`src/rtl/apu_pkg.sv`:
```
// Purpose: shared APU timing constants, the frame-step state type and the
//          prescale helper used by the frame sequencer and the rate timers.
// Contents: MODE_4STEP/MODE_5STEP, STEPS_4/STEPS_5, step_e, frame_prescale().
package apu_pkg;

  localparam logic MODE_4STEP = 1'b0;
  localparam logic MODE_5STEP = 1'b1;

  localparam int unsigned STEPS_4 = 4;
  localparam int unsigned STEPS_5 = 5;

  typedef enum logic [2:0] {
    STEP0 = 3'd0,
    STEP1 = 3'd1,
    STEP2 = 3'd2,
    STEP3 = 3'd3,
    STEP4 = 3'd4
  } step_e;

  // Number of system clocks per frame tick (integer divide).
  function automatic int unsigned frame_prescale(input int unsigned clkrate,
                                                 input int unsigned hz);
    return clkrate / hz;
  endfunction

endpackage

```
`src/rtl/clk_prescaler.sv`:
```
// Purpose: free-running down-counter that emits a one-cycle tick every
//          PRESCALE clocks. Shared by the frame sequencer and rate timers.
// Ports:
//   clk      in   system clock
//   rst      in   synchronous active-high reset (reloads the counter)
//   restart  in   reload the counter to PRESCALE-1 this edge
//   tick     out  high for the single cycle in which the counter is 0
module clk_prescaler #(
  parameter int unsigned PRESCALE = 20,
  parameter int unsigned PSW      = $clog2(PRESCALE)
) (
  input  logic clk,
  input  logic rst,
  input  logic restart,
  output logic tick
);

  logic [PSW-1:0] r_cnt;

  // Tick is decoded from the count so it lines up with the reload cycle.
  assign tick = (r_cnt == '0);

  always_ff @(posedge clk) begin
    if (rst || restart) begin
      r_cnt <= PSW'(PRESCALE - 1);
    end else if (r_cnt == '0) begin
      r_cnt <= PSW'(PRESCALE - 1);
    end else begin
      r_cnt <= r_cnt - PSW'(1);
    end
  end

endmodule

```
`src/rtl/frame_sequencer.sv`:
```
// Purpose: APU frame sequencer. Divides clk to the frame-tick rate, walks a
//          4- or 5-step sequence and emits quarter/half-frame pulses plus a
//          latched frame IRQ.
// Ports:
//   clk              in   system clock
//   rst              in   synchronous active-high reset
//   cfg_we           in   frame-counter register write strobe
//   cfg_mode         in   0 = 4-step, 1 = 5-step (sampled on cfg_we)
//   cfg_irq_inhibit  in   1 = frame IRQ disabled (sampled on cfg_we)
//   irq_ack          in   clear frame IRQ
//   quarter_frame    out  one-cycle envelope/linear-counter pulse
//   half_frame       out  one-cycle length/sweep pulse
//   frame_irq        out  latched frame IRQ level
//   step             out  current sequence index 0..4
module frame_sequencer
  import apu_pkg::*;
#(
  parameter int unsigned CLKRATE  = 1_790_000,
  parameter int unsigned FRAME_HZ = 240,
  parameter int unsigned PSW      = $clog2(frame_prescale(CLKRATE, FRAME_HZ))
) (
  input  logic       clk,
  input  logic       rst,
  input  logic       cfg_we,
  input  logic       cfg_mode,
  input  logic       cfg_irq_inhibit,
  input  logic       irq_ack,
  output logic       quarter_frame,
  output logic       half_frame,
  output logic       frame_irq,
  output logic [2:0] step
);

  localparam int unsigned PRESCALE = frame_prescale(CLKRATE, FRAME_HZ);

  step_e r_step;
  logic  r_mode;
  logic  r_irq_inhibit;
  logic  r_quarter;
  logic  r_half;
  logic  r_irq;

  logic  w_tick;
  logic  w_quarter;
  logic  w_half;
  logic  w_irq_set;
  step_e w_next_step;

  clk_prescaler #(
    .PRESCALE (PRESCALE),
    .PSW      (PSW)
  ) u_prescaler (
    .clk     (clk),
    .rst     (rst),
    .restart (cfg_we),
    .tick    (w_tick)
  );

  // Action decode for the current step; unreachable indices fall back to
  // the wrap step so 4-step mode can never run past step 3.
  always_comb begin
    w_quarter   = 1'b0;
    w_half      = 1'b0;
    w_irq_set   = 1'b0;
    w_next_step = r_step;
    if (r_mode == MODE_4STEP) begin
      case (r_step)
        STEP0:   begin w_quarter = 1'b1; w_next_step = STEP1; end
        STEP1:   begin w_quarter = 1'b1; w_half = 1'b1; w_next_step = STEP2; end
        STEP2:   begin w_quarter = 1'b1; w_next_step = STEP3; end
        default: begin
          w_quarter   = 1'b1;
          w_half      = 1'b1;
          w_irq_set   = ~r_irq_inhibit;
          w_next_step = STEP0;
        end
      endcase
    end else begin
      case (r_step)
        STEP0:   begin w_quarter = 1'b1; w_next_step = STEP1; end
        STEP1:   begin w_quarter = 1'b1; w_half = 1'b1; w_next_step = STEP2; end
        STEP2:   begin w_quarter = 1'b1; w_next_step = STEP3; end
        STEP3:   begin w_next_step = STEP4; end
        default: begin w_quarter = 1'b1; w_half = 1'b1; w_next_step = STEP0; end
      endcase
    end
  end

  // Sequencer state, pulse registers and IRQ latch.
  always_ff @(posedge clk) begin
    if (rst) begin
      r_step        <= STEP0;
      r_mode        <= MODE_4STEP;
      r_irq_inhibit <= 1'b0;
      r_quarter     <= 1'b0;
      r_half        <= 1'b0;
      r_irq         <= 1'b0;
    end else if (cfg_we) begin
      // A write restarts the sequence and swallows any coincident tick;
      // 5-step mode clocks the units immediately.
      r_mode        <= cfg_mode;
      r_irq_inhibit <= cfg_irq_inhibit;
      r_step        <= STEP0;
      r_quarter     <= cfg_mode;
      r_half        <= cfg_mode;
      if (cfg_irq_inhibit || irq_ack) begin
        r_irq <= 1'b0;
      end
    end else begin
      r_quarter <= 1'b0;
      r_half    <= 1'b0;
      if (w_tick) begin
        r_quarter <= w_quarter;
        r_half    <= w_half;
        r_step    <= w_next_step;
      end
      // Set beats acknowledge.
      if (w_tick && w_irq_set) begin
        r_irq <= 1'b1;
      end else if (irq_ack) begin
        r_irq <= 1'b0;
      end
    end
  end

  assign quarter_frame = r_quarter;
  assign half_frame    = r_half;
  assign frame_irq     = r_irq;
  assign step          = r_step;

endmodule

```
`config.mk`:
```
export PLATFORM = ihp-sg13g2
export DESIGN_NAME = frame_sequencer
export DESIGN_NICKNAME = d
export VERILOG_FILES = /design/src/rtl/apu_pkg.sv /design/src/rtl/clk_prescaler.sv /design/src/rtl/frame_sequencer.sv
export SDC_FILE = /design/constraint.sdc
export NUM_CORES = 1
export LEC_CHECK = 0
export BUFFER_PORTS_ARGS = -buffer_cell sg13g2_buf_2
export CAP_MARGIN = 5
export CORE_AREA = 20 20 83 86
export CTS_CLUSTER_DIAMETER = 100
export DETAILED_ROUTE_END_ITERATION = 7
export DIE_AREA = 0 0 103 106
export PLACE_DENSITY = 0.66
export SYNTH_ARGS = -nofsm -noshare
export SYNTH_HDL_FRONTEND = slang
export SYNTH_HIERARCHICAL = 1
export SYNTH_SLANG_ARGS = --single-unit
export TNS_END_PERCENT = 20
```
`constraint.sdc`:
```
create_clock -name clk -period 1.8 [get_ports clk]
set_clock_uncertainty 0.2 [all_clocks]
set_input_delay 0.09 -clock clk [delete_from_list [all_inputs] [get_ports clk]]
set_output_delay 0.09 -clock clk [all_outputs]
set_load 0.005 [all_outputs]
```
### Word level (Yosys, flattened, before mapping)

Index checks and enable logic that the tools add are counted.

| word-level totals | value |
|---|---|
| register bits | 21 |
| input port bits | 6 |
| output and inout bits | 6 |
| word-level logic and storage cells | 43 |

| operators by class | value |
|---|---|
| add/sub/neg operators | 1 |
| eq/ne operators | 4 |
| muxes and demuxes | 18 |
| bitwise logic cells | 1 |
| reductions and logical operators | 12 |

Operators by type and width:

| kind | count |
|---|---|
| 1-bit 2-to-1 mux | 15 |
| 13-bit logical NOT | 1 |
| 13-bit by 1-bit subtractor with 13-bit output, second input constant | 1 |
| 3-bit case mux with 4 select lines | 1 |
| 3-bit by 2-bit == test with 1-bit output, second input constant | 2 |
| 2-bit case mux with 3 select lines | 1 |
| 2-bit OR reduction | 3 |
| 3-bit OR reduction | 2 |
| 3-bit by 1-bit == test with 1-bit output, second input constant | 1 |
| 3-bit logical NOT | 1 |
| 3-bit 2-to-1 mux | 1 |
| 3-bit nonzero test | 1 |
| 1-bit logical OR | 2 |
| 2-bit by 1-bit != test with 1-bit output, second input constant | 1 |
| 2-bit AND reduction | 1 |
| 1-bit logical AND | 1 |
| 1-bit NOT | 1 |

### Logic depth before layout (Yosys ltp)

| logic depth | value |
|---|---|
| word-level depth | 7 |
| gate-level depth with buffers | 6 |
| gate-level depth less buffers | 6 |

### Modules after synthesis

The synthesis kept the hierarchy.

Modules (own cells, without submodules):

| module | times used | cells each | area an instance (um^2) | sequential area each (um^2) |
|---|---|---|---|---|
| clk_prescaler | 1 | 55 | 1054.2 | 636.9 |
| frame_sequencer | 1 | 42 | 713.1 | 391.9 |

### Least setup slack after synthesis

No wires, ideal clock.

| path | value |
|---|---|
| kind | register to register |
| from | register u_prescaler.r_cnt[0] |
| to | register r_irq (netlist: frame_irq) |
| library setup time | 0.127 ns |
| data arrival time | 1.209 ns |
| data required time | 1.473 ns |
| path slack | 0.264 ns |
| stages on the path, launching flop included | 7 |
| path buffers | 0 |
| period minus slack after synthesis | 1.536 ns |
| cells stage by stage | dfrbpq_1 > nor4_2 > nand3_1 > nor2_1 > inv_1 > or4_1 > o21ai_1 |

| on the way | value |
|---|---|
| longest elaborated chain between the ends | 4 |
| elaborated cells between the ends (all ways) | 6 |
| those cells by class | mux (2); reduce/logical (4) |

Ends and longest elaborated chain:

| element | line | text |
|---|---|---|
| start: declaration | clk_prescaler.sv:18 | `logic [PSW-1:0] r_cnt;` |
| start signal: assignment | clk_prescaler.sv:25 | `r_cnt <= PSW'(PRESCALE - 1);` |
| start signal: assignment | clk_prescaler.sv:27 | `r_cnt <= PSW'(PRESCALE - 1);` |
| start signal: assignment | clk_prescaler.sv:29 | `r_cnt <= r_cnt - PSW'(1);` |
| 13-bit logical NOT * | clk_prescaler.sv:21 | `assign tick = (r_cnt == '0);` |
| named net w_tick | frame_sequencer.sv:43 | `logic w_tick;` |
| 1-bit logical AND * | frame_sequencer.sv:118 | `if (w_tick && w_irq_set) begin` |
| 3-bit nonzero test (no line) / 1-bit 2-to-1 mux (equally long branches) | n/a |  |
| 2-bit AND reduction (no line) / 1-bit 2-to-1 mux (equally long branches) | n/a |  |
| end signal: assignment | frame_sequencer.sv:107 | `r_irq <= 1'b0;` |
| end signal: assignment | frame_sequencer.sv:119 | `r_irq <= 1'b1;` |
| end signal: assignment | frame_sequencer.sv:121 | `r_irq <= 1'b0;` |
| end: declaration | frame_sequencer.sv:41 | `logic r_irq;` |

Mark *: on every way through the listed nets, which the timed path passes. The rest lies on a longest branch.
A chain may end at the register's enable or synchronous reset.

### Final worst setup path

Same ends and word-level chain as after synthesis.

==> reports/summary.txt <==
status: complete, no violations
htree depth: 2
vias in the first global route: 745
Slew @ Worst Pin: 0.322 ns
diode count: 0
Die ar.: 10,900 um^2
share of post-route cells with drive strength above 1: 13.2%
share of the synthesized area in the top cell type: 58.2%
area taken by multi-input logic gates: 719 um^2
top cells by area, synth: dfrbpq_1, a21oi_1, nand2_1, nand2b_1, o21ai_1
Metal4 wire length: 62 um
I/O pins: 12
Port Buffer Count: 11
RSZ-0062 raised after global routing: no
Mapped Avg Cell Area: 18.2 um^2
Final ANT Viol Nets: 0
slowest stage delay, CP: 0.23 ns
first-pass GRT wire length: 4270 um
PwrDens: 376 nW/um^2
synth unique cells: 22
Fin. Hold Viols: 0
final setup fails: 0
Crit path max-delay family: simple AND/OR/NAND/NOR gates
highest clock rate: 0.682 GHz
pin count of the biggest net entering global routing: 9
fill cell count: 211
vias per inst: 5.31
Post-Syn Instances: 97
WHS: 0.126 ns
CP Max Fanout: 7
pre-CTS setup slack: 0.351 ns
Post-Route Utilization: 57.9%
Via Count: 764
element type at the critical path end: register
critical path's slowest cell: dfrbpq_1
total CTS buffers: 5
drt pass-1 iters: 4
Area Overhead vs Synth: 23.7%
final worst slack: 0.334 ns
Lkg Pwr: 0.108 uW
tap cells: 0
TritonCTS clock tree: built
cell area after synthesis: 1770 um^2
worst-path cell chain: nor4_2 > nand3_1 > nor2_1 > inv_1 > or4_1 > o21ai_1
Routed WL per cell: 18.2 um
Slew HR: 87.2%
WL Metal3: 1080 um
gr ovfl total: 0
FP Rows: 16
initial antenna violation count: 0
# DRC: 0
Starting Density: 46.8%
max-fanout violation count: 0
most instantiated library cell after synthesis: dfrbpq_1
CP Data Required Time: 1.68 ns
WL Metal2: 1480 um
Pins Over Slew Limit: 0
post-synthesis sequential area ratio: 58.2%
DIE HEIGHT: 106 um
gp weighted congestion: 0.464
Clock Latency Late Sink: 0.20 ns
Seq cells post-synth: 21
final worst-path cycle share: 81.4%
Sequential cell area: 1030 um^2
Routed Wire Length: 2620 um
DP HPWL: 1850 um
die width: 103 um
WS Path Type: register to register
Net count, final: 149
maximum VDD drop: 2.03 mV
initial DRC count: 33
# Post-CTS Setup Buffers: 0
Ys Warns: 4
top_reg_cell synth: dfrbpq_1
setup_tns: 0 ns
worst hold path class: register to register
GRT Total Usage: 3.81%
area leader, netlist: dfrbpq_1
crit path DAT: 1.34 ns
core area: 3770 um^2
crit path buf inv count: 1
CTS Root Cell: buf_2
Setup crit start kind: register
TritonCTS Sinks: 21
top cells by count, synth: dfrbpq_1, a21oi_1, nand2_1, nor2_1
Max Cap Viol: 0
crit path time final: 1.47 ns
CTS resizes: 0
deepest clock path buffer count: 2
clock slew at reported path FFs: 0.06 ns
## layer usage
metal	vias to the layer above	GRT usage (%)	part of all wire, %
Metal3	12	5.83	41
Metal2	325	10.0	57
Metal4	0	0	2.4
Metal5	-	0	0
Metal1	427	-	-
## state kept, by name, summed over array words and instances, names as in the netlist
signal / flops
u_prescaler/r_cnt: 13
step: 3
frame_irq: 1
half_frame: 1
quarter_frame: 1
r_irq_inhibit: 1
r_mode: 1
## timing repair
item,in CTS,in global routing
setup endpoints to repair,0,0
hold endpoints to repair,12,0
hold buffers,6,0
## area by class of cell
class                   count  area share, %
flip-flops and latches     21           47.1
multi-input cells          73           32.9
repair buffers             20           10.0
tie cells                  21           6.97
clock buffers               5           2.07
clock inverters             3          0.747
inverters                   1          0.249
## stage by stage
| step | instance area, um^2 | cells | power (uW) |
|---|---|---|---|
| 2_1_floorplan | 1910 | 116 | 653 |
| 3_3_place_gp | 2030 | 130 | 665 |
| 3_5_place_dp | 2030 | 130 | 665 |
| 4_1_cts | 2190 | 144 | 827 |
| 5_1_grt | 2190 | 144 | 850 |
| 6_report | 2190 | 144 | 822 |
## placed cells by master, fill, tap and decap left out, drive strengths merged, types with 2 or more instances in the layout
cell type     n
dfrbpq       21
xor2          4
dlygate4sd3   6
nand2b        8
inv           4
a21oi        10
nor2          9
or3           2
buf          19
nand3         6
nand2        10
or4           2
o21ai         8
nor3          3
tiehi        21
nand3b        4
## power breakdown
part           switching, uW  total [uW]  internal [uW]
clock network           99.4         160           60.4
registers               4.41         623            619
logic                   19.8        38.8           19.0
total                    124         822            698
## worst reg2reg max path, stage delays in order, from the launching register on
cell and delay [ns]:
dfrbpq_1 0.23, nor4_2 0.16, nand3_1 0.12, nor2_1 0.23, inv_1 0.13, or4_1 0.20, o21ai_1 0.08
## cells by family after synthesis
kind of cell | synth area share, %
mux | 1.03
simple gates | 25.6
flops | 58.2
compound gates | 10.8
xor+xnor | 3.29
other cells | 0.821
buf+inv | 0.308
## worst paths after layout
path / depth (start not counted) / slack (ns) / from / to
setup / recovery: 6 / 0.33 / u_prescaler/r_cnt[0]$_SDFF_PP1_ / frame_irq$_SDFFE_PP0P_
hold / removal: 2 / 0.13 / u_prescaler/r_cnt[6]$_SDFF_PP0_ / u_prescaler/r_cnt[6]$_SDFF_PP0_
setup reg to reg: 6 / 0.33 / u_prescaler/r_cnt[0]$_SDFF_PP1_ / frame_irq$_SDFFE_PP0P_
hold reg to reg: 2 / 0.13 / u_prescaler/r_cnt[6]$_SDFF_PP0_ / u_prescaler/r_cnt[6]$_SDFF_PP0_
Power figures use the tool's default switching activity.
